[src/rtl/uart_sample_streamer.sv]
// uart_sample_streamer
//   Turns single-byte UART commands into ADC conversions and streams each
//   result back as ASCII text, one line per conversion.
//     's' -> one line, binary digits ('0'/'1'), MSB first
//     'h' -> one line, hex digits (0-9, A-F), MSB nibble first
//     'b' -> BURST_LEN lines, hex
//   Any other byte received while idle and enabled is echoed. Each line ends
//   with CR LF. ESC during a burst finishes the current line and stops. An
//   ADC that never answers produces "E" CR LF.
//
// Ports
//   clk_i, reset_ni         clock, asynchronous active-low reset
//   en_i                    command/echo enable
//   rx_data_i, rx_valid_i   received byte and its one-cycle strobe
//   tx_data_o, tx_start_o   byte to send and its one-cycle start strobe
//   tx_busy_i               transmitter busy; freezes the inter-character gap
//   adc_sample_i            conversion result
//   adc_ready_i             conversion result strobe
//   adc_start_o             one-cycle conversion request
//   busy_o                  high whenever the controller is not idle
module uart_sample_streamer #(
    parameter int ADC_WIDTH      = 12,
    parameter int BURST_LEN      = 16,
    parameter int GAP_CYCLES     = 320,
    parameter int TIMEOUT_CYCLES = 65535
) (
    input  logic                 clk_i,
    input  logic                 reset_ni,
    input  logic                 en_i,
    input  logic [7:0]           rx_data_i,
    input  logic                 rx_valid_i,
    output logic [7:0]           tx_data_o,
    output logic                 tx_start_o,
    input  logic                 tx_busy_i,
    input  logic [ADC_WIDTH-1:0] adc_sample_i,
    input  logic                 adc_ready_i,
    output logic                 adc_start_o,
    output logic                 busy_o
);

    // The shift register is a whole number of nibbles wide. Hex samples are
    // zero-extended into it; binary samples are left-aligned so the next
    // digit is always taken from the top.
    localparam int NDIG = (ADC_WIDTH + 3) / 4;
    localparam int SH_W = 4 * NDIG;
    localparam int PAD  = SH_W - ADC_WIDTH;

    localparam logic [7:0]  CMD_S    = 8'h73;
    localparam logic [7:0]  CMD_H    = 8'h68;
    localparam logic [7:0]  CMD_B    = 8'h62;
    localparam logic [7:0]  ESC_CHAR = 8'h1B;
    localparam logic [7:0]  CHAR_CR  = 8'h0D;
    localparam logic [7:0]  CHAR_LF  = 8'h0A;
    localparam logic [7:0]  CHAR_E   = 8'h45;
    localparam logic [31:0] GAP_LAST = 32'(GAP_CYCLES - 1);
    localparam logic [31:0] TMO_LAST = 32'(TIMEOUT_CYCLES - 1);

    typedef enum logic [2:0] {
        IDLE, START_ADC, WAIT_ADC, SEND_DIGIT, SEND_CR, SEND_LF, GAP
    } state_e;

    // Where GAP goes once the inter-character gap has elapsed.
    typedef enum logic [2:0] {
        NX_DIGIT, NX_CR, NX_LF, NX_EOL, NX_IDLE
    } next_e;

    function automatic logic [7:0] hex_char(input logic [3:0] nib);
        return (nib < 4'd10) ? (8'h30 + {4'h0, nib}) : (8'h37 + {4'h0, nib});
    endfunction

    state_e            state_q,     state_d;
    next_e             next_q,      next_d;
    logic [7:0]        tx_data_q,   tx_data_d;
    logic              tx_start_q,  tx_start_d;
    logic              adc_start_q, adc_start_d;
    logic              busy_q,      busy_d;
    logic              mode_hex_q,  mode_hex_d;
    logic              abort_q,     abort_d;
    logic [7:0]        lines_q,     lines_d;
    logic [5:0]        digit_cnt_q, digit_cnt_d;
    logic [31:0]       gap_cnt_q,   gap_cnt_d;
    logic [31:0]       tmo_cnt_q,   tmo_cnt_d;
    logic [SH_W-1:0]   shreg_q,     shreg_d;
    logic [SH_W-1:0]   sample_ext;

    assign sample_ext = SH_W'(adc_sample_i);

    always_ff @(posedge clk_i or negedge reset_ni) begin
        if (!reset_ni) begin
            state_q     <= IDLE;
            next_q      <= NX_IDLE;
            tx_data_q   <= 8'h00;
            tx_start_q  <= 1'b0;
            adc_start_q <= 1'b0;
            busy_q      <= 1'b0;
            mode_hex_q  <= 1'b0;
            abort_q     <= 1'b0;
            lines_q     <= 8'd0;
            digit_cnt_q <= 6'd0;
            gap_cnt_q   <= 32'd0;
            tmo_cnt_q   <= 32'd0;
            shreg_q     <= '0;
        end else begin
            state_q     <= state_d;
            next_q      <= next_d;
            tx_data_q   <= tx_data_d;
            tx_start_q  <= tx_start_d;
            adc_start_q <= adc_start_d;
            busy_q      <= busy_d;
            mode_hex_q  <= mode_hex_d;
            abort_q     <= abort_d;
            lines_q     <= lines_d;
            digit_cnt_q <= digit_cnt_d;
            gap_cnt_q   <= gap_cnt_d;
            tmo_cnt_q   <= tmo_cnt_d;
            shreg_q     <= shreg_d;
        end
    end

    always_comb begin
        state_d     = state_q;
        next_d      = next_q;
        tx_data_d   = tx_data_q;
        tx_start_d  = 1'b0;
        adc_start_d = 1'b0;
        mode_hex_d  = mode_hex_q;
        abort_d     = abort_q;
        lines_d     = lines_q;
        digit_cnt_d = digit_cnt_q;
        gap_cnt_d   = gap_cnt_q;
        tmo_cnt_d   = tmo_cnt_q;
        shreg_d     = shreg_q;

        // ESC is the only byte that matters once a line is under way, and it
        // is honoured regardless of en_i.
        if (state_q != IDLE && rx_valid_i && rx_data_i == ESC_CHAR) begin
            abort_d = 1'b1;
        end

        case (state_q)
            IDLE: begin
                abort_d = 1'b0;
                if (en_i && rx_valid_i) begin
                    case (rx_data_i)
                        CMD_S: begin
                            mode_hex_d = 1'b0;
                            lines_d    = 8'd1;
                            state_d    = START_ADC;
                        end
                        CMD_H: begin
                            mode_hex_d = 1'b1;
                            lines_d    = 8'd1;
                            state_d    = START_ADC;
                        end
                        CMD_B: begin
                            mode_hex_d = 1'b1;
                            lines_d    = 8'(BURST_LEN);
                            state_d    = START_ADC;
                        end
                        default: begin
                            tx_data_d  = rx_data_i;
                            tx_start_d = 1'b1;
                            gap_cnt_d  = 32'd0;
                            next_d     = NX_IDLE;
                            state_d    = GAP;
                        end
                    endcase
                end
            end

            START_ADC: begin
                adc_start_d = 1'b1;
                tmo_cnt_d   = 32'd0;
                state_d     = WAIT_ADC;
            end

            WAIT_ADC: begin
                if (adc_ready_i) begin
                    shreg_d     = mode_hex_q ? sample_ext : (sample_ext << PAD);
                    digit_cnt_d = mode_hex_q ? 6'(NDIG) : 6'(ADC_WIDTH);
                    state_d     = SEND_DIGIT;
                end else if (tmo_cnt_q == TMO_LAST) begin
                    // Report the failure as its own line, then stop the burst.
                    tx_data_d  = CHAR_E;
                    tx_start_d = 1'b1;
                    gap_cnt_d  = 32'd0;
                    lines_d    = 8'd1;
                    next_d     = NX_CR;
                    state_d    = GAP;
                end else begin
                    tmo_cnt_d = tmo_cnt_q + 32'd1;
                end
            end

            SEND_DIGIT: begin
                tx_data_d   = mode_hex_q ? hex_char(shreg_q[SH_W-1 -: 4])
                                         : (shreg_q[SH_W-1] ? 8'h31 : 8'h30);
                tx_start_d  = 1'b1;
                shreg_d     = mode_hex_q ? (shreg_q << 4) : (shreg_q << 1);
                digit_cnt_d = digit_cnt_q - 6'd1;
                gap_cnt_d   = 32'd0;
                next_d      = (digit_cnt_q == 6'd1) ? NX_CR : NX_DIGIT;
                state_d     = GAP;
            end

            SEND_CR: begin
                tx_data_d  = CHAR_CR;
                tx_start_d = 1'b1;
                gap_cnt_d  = 32'd0;
                next_d     = NX_LF;
                state_d    = GAP;
            end

            SEND_LF: begin
                tx_data_d  = CHAR_LF;
                tx_start_d = 1'b1;
                gap_cnt_d  = 32'd0;
                next_d     = NX_EOL;
                state_d    = GAP;
            end

            GAP: begin
                // Only idle transmitter cycles count toward the gap.
                if (!tx_busy_i) begin
                    if (gap_cnt_q == GAP_LAST) begin
                        gap_cnt_d = 32'd0;
                        case (next_q)
                            NX_DIGIT: state_d = SEND_DIGIT;
                            NX_CR:    state_d = SEND_CR;
                            NX_LF:    state_d = SEND_LF;
                            NX_EOL: begin
                                if (lines_q > 8'd1 && !abort_d) begin
                                    lines_d = lines_q - 8'd1;
                                    state_d = START_ADC;
                                end else begin
                                    state_d = IDLE;
                                end
                            end
                            default:  state_d = IDLE;
                        endcase
                    end else begin
                        gap_cnt_d = gap_cnt_q + 32'd1;
                    end
                end
            end

            default: state_d = IDLE;
        endcase

        busy_d = (state_d != IDLE);
    end

    assign tx_data_o   = tx_data_q;
    assign tx_start_o  = tx_start_q;
    assign adc_start_o = adc_start_q;
    assign busy_o      = busy_q;

endmodule

[config.mk]
export PLATFORM = asap7
export DESIGN_NAME = uart_sample_streamer
export DESIGN_NICKNAME = d
export VERILOG_FILES = /design/src/rtl/uart_sample_streamer.sv
export SDC_FILE = /design/constraint.sdc
export NUM_CORES = 1
export LEC_CHECK = 0
export ABC_AREA = 1
export BUFFER_PORTS_ARGS = -buffer_cell BUFx4_ASAP7_75t_R
export CAP_MARGIN = 20
export CELL_PAD_IN_SITES_DETAIL_PLACEMENT = 0
export CELL_PAD_IN_SITES_GLOBAL_PLACEMENT = 1
export CORE_ASPECT_RATIO = 1.4
export CORE_MARGIN = 1
export CORE_UTILIZATION = 40
export CORNER = WC
export DETAILED_ROUTE_END_ITERATION = 10
export GPL_TIMING_DRIVEN = 1
export HOLD_SLACK_MARGIN = 6.0
export PLACE_DENSITY = 0.66
export SETUP_SLACK_MARGIN = 40.0
export SYNTH_ARGS = -nofsm -noshare
export SYNTH_HDL_FRONTEND = slang
export SYNTH_SLANG_ARGS = --single-unit
export TNS_END_PERCENT = 50
[constraint.sdc]
# times in ps, capacitances in fF
create_clock -name clk_i -period 495 [get_ports clk_i]
set_input_delay 123.75 -clock clk_i [delete_from_list [all_inputs] [get_ports clk_i]]
set_output_delay 123.75 -clock clk_i [all_outputs]
set_load 2 [all_outputs]
Word-level counts from Yosys, hierarchy flattened

Index checks and enable logic that the tools add are counted.

Memories kept: 0
Bits in read-only memories: 0
Logic and storage cells: 130
Bits in writable memories: 0
Latch bits: 0
Register bits: 109
Input bits: 26
Output and inout bits: 11

Bitwise gates (word level): 0
Multipliers: 0
Add/sub/neg operators: 6
Muxes and demuxes: 57
$lt $le $gt $ge: 2
Reductions and logical operators: 25
Divide/modulo/power cells: 0
Shift operators: 0
Eq/ne operators: 27

Operators with widths:

| operator                                                                | number |
|---|---|
| 32-bit two-way mux                                                      | 8 |
| 32-bit case mux with 4 select lines                                     | 1 |
| 8-bit two-way mux                                                       | 11 |
| 32-bit by 1-bit adder with 32-bit output, second input constant         | 2 |
| 32-bit case mux with 2 select lines                                     | 1 |
| 8-bit case mux with 5 select lines                                      | 1 |
| 32-bit by 16-bit equality test with 1-bit output, second input constant | 1 |
| 32-bit by 9-bit equality test with 1-bit output, second input constant  | 1 |
| 3-bit two-way mux                                                       | 10 |
| 3-bit case mux with 5 select lines                                      | 2 |
| 8-bit by 7-bit equality test with 1-bit output, second input constant   | 3 |
| 12-bit two-way mux                                                      | 2 |
| 12-bit case mux with 2 select lines                                     | 1 |
| 8-bit case mux with 3 select lines                                      | 1 |
| 2-bit inequality test, second input constant                            | 9 |
| 8-bit case mux with 2 select lines                                      | 1 |
| 6-bit by 4-bit adder with 7-bit output, first input constant            | 2 |
| 7-bit two-way mux                                                       | 2 |
| 3-bit by 2-bit equality test with 1-bit output, second input constant   | 4 |
| 3-bit case mux with 4 select lines                                      | 1 |
| 6-bit case mux with 2 select lines                                      | 1 |
| 1-bit two-way mux                                                       | 10 |
| 3-bit equality test, second input constant                              | 3 |
| 9-bit AND reduction                                                     | 1 |
| other kinds (26)                                                        | 38 |

Longest topological paths before layout

Gate-level depths: netlist of run 1.

Depth in word-level cells: 12
Mapped depth: 11
Gate-level depth less buffers: 10

Worst setup path after synthesis of run 1

Ideal clock, no wire load.

Kind: register to register
Start: register gap_cnt_q[0]
End: register gap_cnt_q[21]
Arrival time: 425.8 ps
Setup time: 36.4 ps
Required time: 458.6 ps
Period minus slack after synthesis: 462.2 ps
Path slack: 32.8 ps
Stages on the path, launching flop included: 10
Path buffers: 0
Cells stage by stage: DFFASRHQNx1 -> NOR2x2 -> NAND2x2 -> NOR2x2 -> NAND2x2 -> NOR2x1 -> AND2x2 -> XOR2x2 -> NAND2x1 -> OAI21x1

Longest elaborated chain between the ends: 4
Elaborated cells between the ends (all ways): 5
Those cells by class: add/sub (1); eq/ne (1); mux (3)

Ends and longest elaborated chain:

| what                                                                                                               | line     | text |
|---|---|---|
| start: declaration                                                                                                 | 81       | `logic [31:0] gap_cnt_q, gap_cnt_d;` |
| start signal: assignment                                                                                           | 114      | `gap_cnt_q <= gap_cnt_d;` |
| 32-bit by 1-bit adder with 32-bit output / 32-bit by 9-bit equality test with 1-bit output (equally long branches) | 242, 225 |  |
| 32-bit two-way mux (*)                                                                                             | 225      | `if (gap_cnt_q == GAP_LAST) begin` |
| 32-bit two-way mux (*)                                                                                             | 224      | `if (!tx_busy_i) begin` |
| 32-bit case mux with 4 select lines (*)                                                                            | 140      | `case (state_q)` |

Mark *: on every way between the ends. The rest lies on a longest branch, timed or not. The select of a mux whose other input is x is not followed.
A chain may end at the register's enable or synchronous reset.

Worst setup path in the final report of run 1

Start: register tmo_cnt_q[12]
End: register gap_cnt_q[2]

Longest elaborated chain between the ends: 3

Ends and longest elaborated chain:

| what                                             | line | text |
|---|---|---|
| start: declaration                               | 82   | `logic [31:0] tmo_cnt_q, tmo_cnt_d;` |
| start signal: assignment                         | 115  | `tmo_cnt_q <= tmo_cnt_d;` |
| 32-bit by 16-bit equality test with 1-bit output | 182  | `end else if (tmo_cnt_q == TMO_LAST) begin` |
| 2-bit inequality test (no line)                  | --   |  |
| 6-bit AND reduction (no line)                    | --   |  |

Every way passes these cells.

==> run metrics, run 1 <==
outcome=complete, no violations; synth cell count leaders=145 x OAI21x1, 127 x INVx1, 109 x DFFASRHQNx1; RSZ-0062 raised after global routing=true; detailed-route DRC error count=0; H-tree Lvls=3; Seq pwr share=0.255; GR Overflow Total=0; Port Buffer Count=36; # rows=76; initial DRC count=130; leakage=1738 nW; Tmin final=472.6 ps; Comb power frac=0.621; ys async rst share=1.000; Final period util=0.9547; area of the multi-input gates=72.90 sq um; Total GRT Usage=0.08292; core area=303.6 sq um; Pre-antenna DRT Iters=3; internal power=472.2 uW; CTS tree=built; die height=22.82 um; critical path arrival=547 ps; first-pass GRT wire length=4152 um; Post-Route Utilization=0.4877; Synth area leaders=DFFASRHQNx1 33%, OAI21x1 14%, NAND2x1 7.3%, NOR2x1 6.6%, AO21x1 5.1%; Root Buffer=BUFx4; full die area=385.1 sq um; synthesis-to-layout area growth=19.51%; Warnings, synthesis=1; final setup fails=0; number of max-cap violations=0; CP Class=register to register; I/O pin count=37; hpwl dp=1857 um; Slew Viols, Final=0; Hold WS=39.05 ps; Tightest Hold Check Type=primary input to async pin; Max Freq=2.116 GHz; Slew HR=0.4194; final wirelength=2576 um; Slew @ Worst Pin=185.8 ps; fillers=1732; Power Dens Cells=6192 nW/um^2; flops & latches, synth=109; prevailing post-synth register cell=DFFASRHQNx1; Synth cell types=43; wire per inst=1.863 um; CP required=569 ps; area leader, netlist=DFFASRHQNx1; Critical Path Start Type=register; Starting Density=0.4080; NumNets Final=1252; sequential area share after synthesis=0.3335; clk buf depth=2; share of the synthesized area in the top cell type=0.3335; synthesized instance count=974; CTS Buf Count=9; cts hold-fix bufs=0; Sw Ratio=0.4830; Critical Path Sink Type=register; fraction of layout cells with a size suffix above 1=0.2884; vias=8825; CP max FO=6; Die Span X=16.87 um; Mapped Area=123.9 sq um; clk slew on worst S/H paths=49 ps; largest net degree at the start of global routing=56; Worst IR Drop VDD=3.120 mV; CTS sink cnt=109; vias in the first global route=8559; Layout Skew=8.954 ps; routability cong.=0.5585; Fin. Hold Viols=0; ant diodes=0; FF+latch area=41.32 sq um; Sw Pwr=442.8 uW; Vias/cell=6.381; syn avg cell area=0.1272 sq um; antenna viol nets, final=0; clock network fraction of total power=0.124; clock latency on the worst-skew pair=105 ps; most common cell in the synthesized netlist=OAI21x1
## registers in the layout, indices dropped and copies added (netlist names)
signal	flops
abort_q	1
adc_start_o	1
busy_o	1
digit_cnt_q	6
gap_cnt_q	32
lines_q	8
mode_hex_q	1
next_q	3
shreg_q	12
state_q	3
tmo_cnt_q	32
tx_data_o	8
tx_start_o	1
## power groups by stage
stage	logic, mW	registers, mW	clock network (mW)
after floorplan	0.431	0.239	0
after global placement	0.506	0.242	0
after detailed placement	0.506	0.243	0
after CTS	0.534	0.236	0.117
after global routing	0.600	0.237	0.123
final	0.570	0.234	0.114
## final cells by class
cell class / instances / share of cell area
tie cells: 109 / 0.03220
well taps: 152 / 0.02994
clock inverters: 5 / 0.002659
clock buffers: 11 / 0.008764
inverters: 140 / 0.04451
repair buffers: 172 / 0.1105
multi-input cells: 685 / 0.4924
flip-flops and latches: 109 / 0.2791
## logic make-up (layout without fill, tap and decap cells)
logic type,after synthesis,count (layout),share of synthesized area
other,1,109,0.0003531
buffers and inverters,179,328,0.08685
DFF,109,109,0.3335
AOI/OAI and AO/OA,276,276,0.2443
xor gates and xnor gates,23,23,0.02978
and+or+nand+nor,386,386,0.3052
## worst max-delay path: stages (launching register included)
cell and delay [ps]:
DFFASRHQNx1 109, NOR2x2 30, NAND3x1 31, NOR2x2 29, AND2x2 37, AOI21x1 26, NOR2x1 39, NAND2x2 30
BUFx6f 37, BUFx6f 33, OAI21x1 19, OAI21x1 15
## layout by cell type (no fill, tap or decap), drive strengths merged
cell       Yosys  final
BUF           39    183
OAI21        145    145
INV          140    145
NAND2        116    116
DFFASRHQN    109    109
TIEHI          1    109
NOR2         108    108
AO21          72     72
AND2          56     56
AND3          48     48
AOI21         26     26
XOR2          23     23
OR3           19     19
OA21          13     13
NAND3         12     12
OA211         11     11
NOR3          10     10
AND4           8      8
OR4            5      5
OR2            3      3
OAI22          2      2
AO221          2      2
AOI211         2      2
AO31           1      1
AO32           1      1
AO22           1      1
AND5           1      1
## per-stage QoR
| step | std cells | power (mW) | setup WS [ps] | setup TNS [ps] | cell area (sq um) |
|---|---|---|---|---|---|
| finish | 1383 | 0.9167 | 22.40 | 0 | 148.1 |
| global route | 1383 | 0.9599 | 3.259 | 0 | 148.1 |
| CTS | 1360 | 0.8868 | 18.01 | 0 | 144.3 |
| detailed placement | 1323 | 0.7489 | -4.946 | -130.6 | 140.2 |
| global placement | 1323 | 0.7488 | -5.233 | -130.4 | 140.2 |
| floorplan | 1082 | 0.6697 | 37.91 | 0 | 128.7 |
## what timing repair did
action,CTS,global route
pin swaps,5,9
gates cloned,3,4
hold endpoints to repair,0,0
setup buffers,18,19
endpoints found under the setup margin,98,97
gates resized for setup,16,36
## worst paths after layout
kind                                 to  slack (ps)  cells past startpoint            start
max                        gap_cnt_q[2]          22                     11    tmo_cnt_q[12]
max in group asynchronous  tx_data_o[7]         310                      2         reset_ni
min reg2reg                  shreg_q[5]          89                      1       shreg_q[5]
min in group clk_i           shreg_q[0]          55                      2  adc_sample_i[0]
max reg2reg                gap_cnt_q[2]          22                     11    tmo_cnt_q[12]
min                          shreg_q[3]          39                      1         reset_ni
## layer usage
| metal | wire length (um) | track usage | vias to the layer above |
|---|---|---|---|
| M7 | 0 | 0 | - |
| M6 | 0 | 0 | 0 |
| M5 | 52 | 0.02104 | 0 |
| M4 | 100 | 0.01248 | 40 |
| M3 | 1473 | 0.1905 | 246 |
| M2 | 949 | 0.1743 | 4985 |
| M1 | - | - | 3554 |
(Power assumes the default switching activity.)
==> run 2, diff against run 1 <==
--- a/config.mk
+++ b/config.mk
@@ -18,7 +18,7 @@
 export GPL_TIMING_DRIVEN = 1
 export HOLD_SLACK_MARGIN = 6.0
 export PLACE_DENSITY = 0.66
-export SETUP_SLACK_MARGIN = 40.0
+export SETUP_SLACK_MARGIN = 5.0
 export SYNTH_ARGS = -nofsm -noshare
 export SYNTH_HDL_FRONTEND = slang
 export SYNTH_SLANG_ARGS = --single-unit
==> run 2 against run 1 <==
  * Count of clock-buffer cells in the layout stayed put
  * Highest routed layer unchanged
  * Critical endpoint is now gap_cnt_q[8]
  * Critical path type unchanged
  * Hold slack worse by 9.8 ps
  * Global-route usage is 0.25 points lower
==> run metrics, run 2 (same netlist as run 1, synthesis figures left out) <==
Slew HR=0.3704 (-0.04894); Worst IR Drop VDD=3.723 mV (+19%); Layout Skew=8.376 ps (-0.5781 ps); Post-Route Utilization=0.4716 (-0.01604); worst reg-to-reg path cell count=9 (-2); fillers=1756 (+1.4%); fraction of layout cells with a size suffix above 1=0.2603 (-0.02813); CTS sink cnt=109 (unchanged); full die area=385.1 sq um (unchanged); Sw Pwr=426.3 uW (-3.7%); detailed-route DRC error count=0 (unchanged); Final period util=0.9715 (+0.01680); clock latency on the worst-skew pair=103 ps (-2 ps); RSZ-0062 raised after global routing=true; vias in the first global route=8362 (-2.3%); die height=22.82 um (unchanged); Vias/cell=6.350 (-0.48%); Comb power frac=0.598 (-0.023); number of max-cap violations=0 (unchanged); Seq pwr share=0.273 (+0.018); Area after DPL=139.5 sq um (-0.54%); Sw Ratio=0.4916 (+0.008629); vias=8554 (-3.1%); Power Dens Cells=6055 nW/um^2 (-2.2%); Placed Instances=1313 (-0.76%); routed wl M4=72 um (-28%); cts hold-fix bufs=0 (unchanged); outcome=complete, no violations; Starting Density=0.4080 (unchanged); NumNets Final=1216 (-2.9%); CP max FO=11 (+5); M3 wirelength from detailed routing=1394 um (-5.4%); I/O pin count=37 (unchanged); clk slew on worst S/H paths=48 ps (about the same); CP Class=register to register; Die Span X=16.87 um (unchanged); first-pass GRT wire length=4046 um (-2.6%); Largest regs=gap_cnt_q x32, tmo_cnt_q x32, shreg_q x12; clock network fraction of total power=0.129 (+0.005); CP required=569 ps (about the same); Pre-antenna DRT Iters=4 (+1); routability cong.=0.5270 (-5.6%); critical path arrival=555 ps (+8 ps); clk buf depth=2 (unchanged); Root Buffer=BUFx4; initial DRC count=112 (-14%); commonest non-fill, non-tap cell in the layout=OAI21x1; final std cells w/o fill=1347 (-2.6%); Slew Viols, Final=0 (unchanged); M2 WL=944 um (-0.53%); hpwl dp=1845 um (-0.67%); Fin. Hold Viols=0 (unchanged); most frequent cells in the layout=145 x OAI21x1, 126 x INVx1, 109 x DFFASRHQNx1, 109 x TIEHIx1, 101 x NAND2x1; final wirelength=2465 um (-4.3%); Critical Path Sink Type=register; Max Freq=2.079 GHz (-1.7%); Total GRT Usage=0.08045 (-0.002463); Critical Path Start Type=register; Tmin final=480.9 ps (+8.318 ps); internal power=439.2 uW (-7.0%); final setup fails=0 (unchanged); CTS Buf Count=9 (unchanged); core area=303.6 sq um (unchanged); synthesis-to-layout area growth=15.58%; Tightest Hold Check Type=primary input to async pin; ant diodes=0 (unchanged); GR Overflow Total=0 (unchanged); CTS tree=built; leakage=1605 nW (-7.6%); H-tree Lvls=3 (unchanged); antenna viol nets, final=0 (unchanged); Port Buffer Count=36 (unchanged); Slew @ Worst Pin=201.5 ps (+15.66 ps); Hold WS=29.24 ps (-9.802 ps); largest net degree at the start of global routing=54 (-3.6%); # rows=76 (unchanged); final instance area=143.2 sq um (-3.3%); wire per inst=1.830 um (-1.8%)
-- run 2: timing repair --
item,in CTS,in global routing
gates cloned,0,1
gates resized for setup,1,14
endpoints found under the setup margin,15,59
endpoints found under the hold margin,0,0
pin swaps,0,6
setup buffers,2,15
-- run 2: area by class of cell --
| cell class | instances | area, sq um | share of cell area |
|---|---|---|---|
| clock inverter | 5 | 0.4082 | 0.002851 |
| timing repair buffer | 136 | 12.42 | 0.08675 |
| inverter | 140 | 6.430 | 0.04490 |
| tie | 109 | 4.768 | 0.03330 |
| multi-input combinational | 685 | 72.14 | 0.5038 |
| clock buffer | 11 | 1.268 | 0.008859 |
| sequential | 109 | 41.32 | 0.2886 |
| tap | 152 | 4.432 | 0.03095 |
-- run 2: metrics by stage --
stage | power, mW | setup slack (ps) | TNS (ps)
6_report | 0.8671 | 14.09 | 0
5_1_grt | 0.9089 | -0.9261 | -0.9261
4_1_cts | 0.8563 | 5.669 | 0
3_5_place_dp | 0.7434 | -7.759 | -209.3
3_3_place_gp | 0.7440 | -4.764 | -114.3
2_1_floorplan | 0.6684 | 32.84 | 0
-- run 2: final timing paths --
kind                                 start            end  slack [ps]
setup / recovery              tmo_cnt_q[0]   gap_cnt_q[8]          14
hold / removal                    reset_ni     shreg_q[2]          29
setup reg to reg              tmo_cnt_q[0]   gap_cnt_q[8]          14
hold reg to reg               tx_data_o[7]   tx_data_o[7]          88
max in group asynchronous         reset_ni  tmo_cnt_q[20]         303
min in group clk_i         adc_sample_i[0]     shreg_q[0]          58
-- run 2: critical path, cell delays in order, from the launching register on --
cell	delay (ps)
DFFASRHQNx1	129
NAND2x1	46
NOR3x2	38
AND2x2	39
AOI21x1	26
NOR2x1	37
NAND2x2	40
BUFx4f	54
OAI21x1	25
OAI21x1	16
-- run 2: power groups by stage --
stage	registers (mW)	clock network [mW]	logic [mW]
2_1_floorplan	0.239	0	0.430
3_3_place_gp	0.243	0	0.501
3_5_place_dp	0.243	0	0.501
4_1_cts	0.237	0.115	0.504
5_1_grt	0.240	0.121	0.548
6_report	0.237	0.112	0.518
-- run 2: metal layers --
| layer | vias to the layer above | track usage | part of all wire |
|---|---|---|---|
| M4 | 39 | 0.01135 | 0.029 |
| M7 | - | 0 | 0 |
| M3 | 179 | 0.1817 | 0.57 |
| M5 | 0 | 0.02278 | 0.022 |
| M1 | 3482 | - | - |
| M2 | 4854 | 0.1715 | 0.38 |
| M6 | 0 | 0 | 0 |
==> run 3, diff against run 2 <==
==> constraint.sdc (replaced) <==
# times in ps, capacitances in fF
create_clock -name clk_i -period 545 [get_ports clk_i]
set_input_delay 136.25 -clock clk_i [delete_from_list [all_inputs] [get_ports clk_i]]
set_output_delay 136.25 -clock clk_i [all_outputs]
set_load 2 [all_outputs]
==> run 3 against run 2 <==
  * Register-to-register slack improved by 13 ps
  * Total power decreased by 13%
  * Critical path depth increased by 1
  * Clock skew increased by 0.34 ps
  * Critical endpoint is now tmo_cnt_q[30]
==> run metrics, run 3 (same netlist as run 1, synthesis figures left out) <==
outcome=complete, no violations; Power Dens Cells=5505 nW/um^2 (-9.1%); CTS Buf Count=9 (unchanged); H-tree Lvls=3 (unchanged); Die Span X=16.87 um (unchanged); CTS tree=built; RSZ-0062 raised after global routing=false; Vias/cell=6.487 (+2.2%); Crit-path slowest cell=DFFASRHQNx1; GR Overflow Total=0 (unchanged); antenna viol nets, final=0 (unchanged); clock latency on the worst-skew pair=104 ps (about the same); fillers=1691 (-3.7%); clk slew on worst S/H paths=49 ps (about the same); cts hold-fix bufs=0 (unchanged); post_cts resized=0 (-1); CP Class=register to register; hpwl dp=1826 um (-1.0%); first-pass GRT wire length=4025 um (-0.52%); synthesis-to-layout area growth=11.20%; initial DRC count=166 (+48%); largest net degree at the start of global routing=60 (+11%); final setup fails=0 (unchanged); Starting Density=0.4080 (unchanged); Fin. Hold Viols=0 (unchanged); crit-path most repeated cell=OAI21x1; I/O pin count=37 (unchanged); Worst IR Drop VDD=3.144 mV (-16%); pre-CTS setup slack=23.71 ps (+31.47 ps); post-CTS setup buffer count=0 (-2); number of max-cap violations=0 (unchanged); Setup WS post-layout=27.39 ps (+13.31 ps); Tightest Hold Check Type=primary input to async pin; area of the multi-input gates=71.76 sq um (-0.53%); full die area=385.1 sq um (unchanged); Root Buffer=BUFx4; leakage=1485 nW (-7.5%); routability cong.=0.5413 (+2.7%); detailed-route DRC error count=0 (unchanged); Setup TNS=0 ps (unchanged); commonest non-fill, non-tap cell in the layout=OAI21x1; final wirelength=2445 um (-0.81%); vias in the first global route=8196 (-2.0%); critical-path cell list=NOR2x1, INVx1, NOR3x1, AND2x2, AOI21x1, OAI21x1, BUFx6f, BUFx2, NAND2x1, OAI21x1; final std cells w/o fill=1287 (-4.5%); critical path arrival=590 ps (+35 ps); Slew @ Worst Pin=196.9 ps (-4.599 ps); FF+latch area=41.32 sq um (unchanged); Slew Viols, Final=0 (unchanged); Post-Route Utilization=0.4538 (-0.01786); Layout Skew=8.714 ps (+0.3382 ps); Total GRT Usage=0.08084 (+0.0003823); NumNets Final=1156 (-4.9%); CP peak stage delay=115 ps (-14 ps); ant diodes=0 (unchanged); clk buf depth=2 (unchanged); CTS sink cnt=109 (unchanged); Pre-antenna DRT Iters=3 (-1); die height=22.82 um (unchanged); Critical Path Start Type=register; CP required=617 ps (+48 ps); core area=303.6 sq um (unchanged); Placed Instances=1271 (-3.2%); Largest regs=gap_cnt_q x32, tmo_cnt_q x32, shreg_q x12; Tmin final=517.6 ps (+36.69 ps); Final period util=0.9497 (-0.02181); Critical Path Sink Type=register; wire per inst=1.900 um (+3.8%); Slew HR=0.3848 (+0.01437); CP max FO=30 (+19); overall power=758.5 uW (-13%); vias=8349 (-2.4%); # rows=76 (unchanged); fraction of layout cells with a size suffix above 1=0.2150 (-0.04527); most frequent cells in the layout=145 x OAI21x1, 127 x INVx1, 109 x DFFASRHQNx1, 109 x TIEHIx1, 104 x NAND2x1; Port Buffer Count=36 (unchanged); Max Freq=1.932 GHz (-7.1%)
## run 3: cell types whose count changed in the layout (fill, tap and decap cells not counted), moves of 2 or more
cell | previous run | this run
BUFx2 | 77 | 25
BUFx4f | 3 | 0
INVx3 | 5 | 3
BUFx3 | 5 | 7
NAND2x2 | 15 | 12
BUFx8 | 3 | 1
BUFx6f | 12 | 8
NAND2x1 | 101 | 104
## run 3: final timing paths
check,from,to,slack (ps),cells after the start
max,tmo_cnt_q[2],tmo_cnt_q[30],27,10
min,reset_ni,shreg_q[3],53,1
max reg2reg,tmo_cnt_q[2],tmo_cnt_q[30],27,10
min reg2reg,shreg_q[7],shreg_q[7],88,1
max in group asynchronous,reset_ni,gap_cnt_q[24],342,2
min in group clk_i,rx_data_i[7],tx_data_o[7],69,3
## run 3: worst max-delay path, delay by kind of cell (launching register included)
kind | cells | cell delay, ps
AO/OA/AOI/OAI | 3 | 67
AND/OR/NAND/NOR | 4 | 145
buffers and inverters | 3 | 154
flip-flops | 1 | 115
## run 3: cell type report
cell class | instances | share of cell area
tie cells | 109 | 0.03461
flip-flops and latches | 109 | 0.2999
well taps | 152 | 0.03217
repair buffers | 76 | 0.05323
clock inverters | 4 | 0.002646
inverters | 140 | 0.04657
clock buffers | 12 | 0.009948
multi-input cells | 685 | 0.5209
## run 3: power by group
part / internal, mW / total (mW) / switching (mW) / leakage, nW
combinational: 0.156 / 0.437 / 0.280 / 1240
clock: 0.0389 / 0.104 / 0.0652 / 29.3
sequential: 0.183 / 0.217 / 0.0336 / 219
## run 3: stage by stage
| stage | area [sq um] | hold WS [ps] |
|---|---|---|
| final | 137.8 | 53.04 |
| after detailed placement | 136.0 | 90.07 |
| after floorplan | 128.6 | 80.16 |
| after global routing | 137.8 | 50.10 |
| after CTS | 137.8 | 51.80 |
| after global placement | 136.0 | 88.75 |
## run 3: routing by layer
layer  wire length [um]  GRT usage
M6                    0          0
M7                    0          0
M2                  910     0.1683
M4                   82    0.01105
M3                 1397     0.1860
M5                   55    0.02288
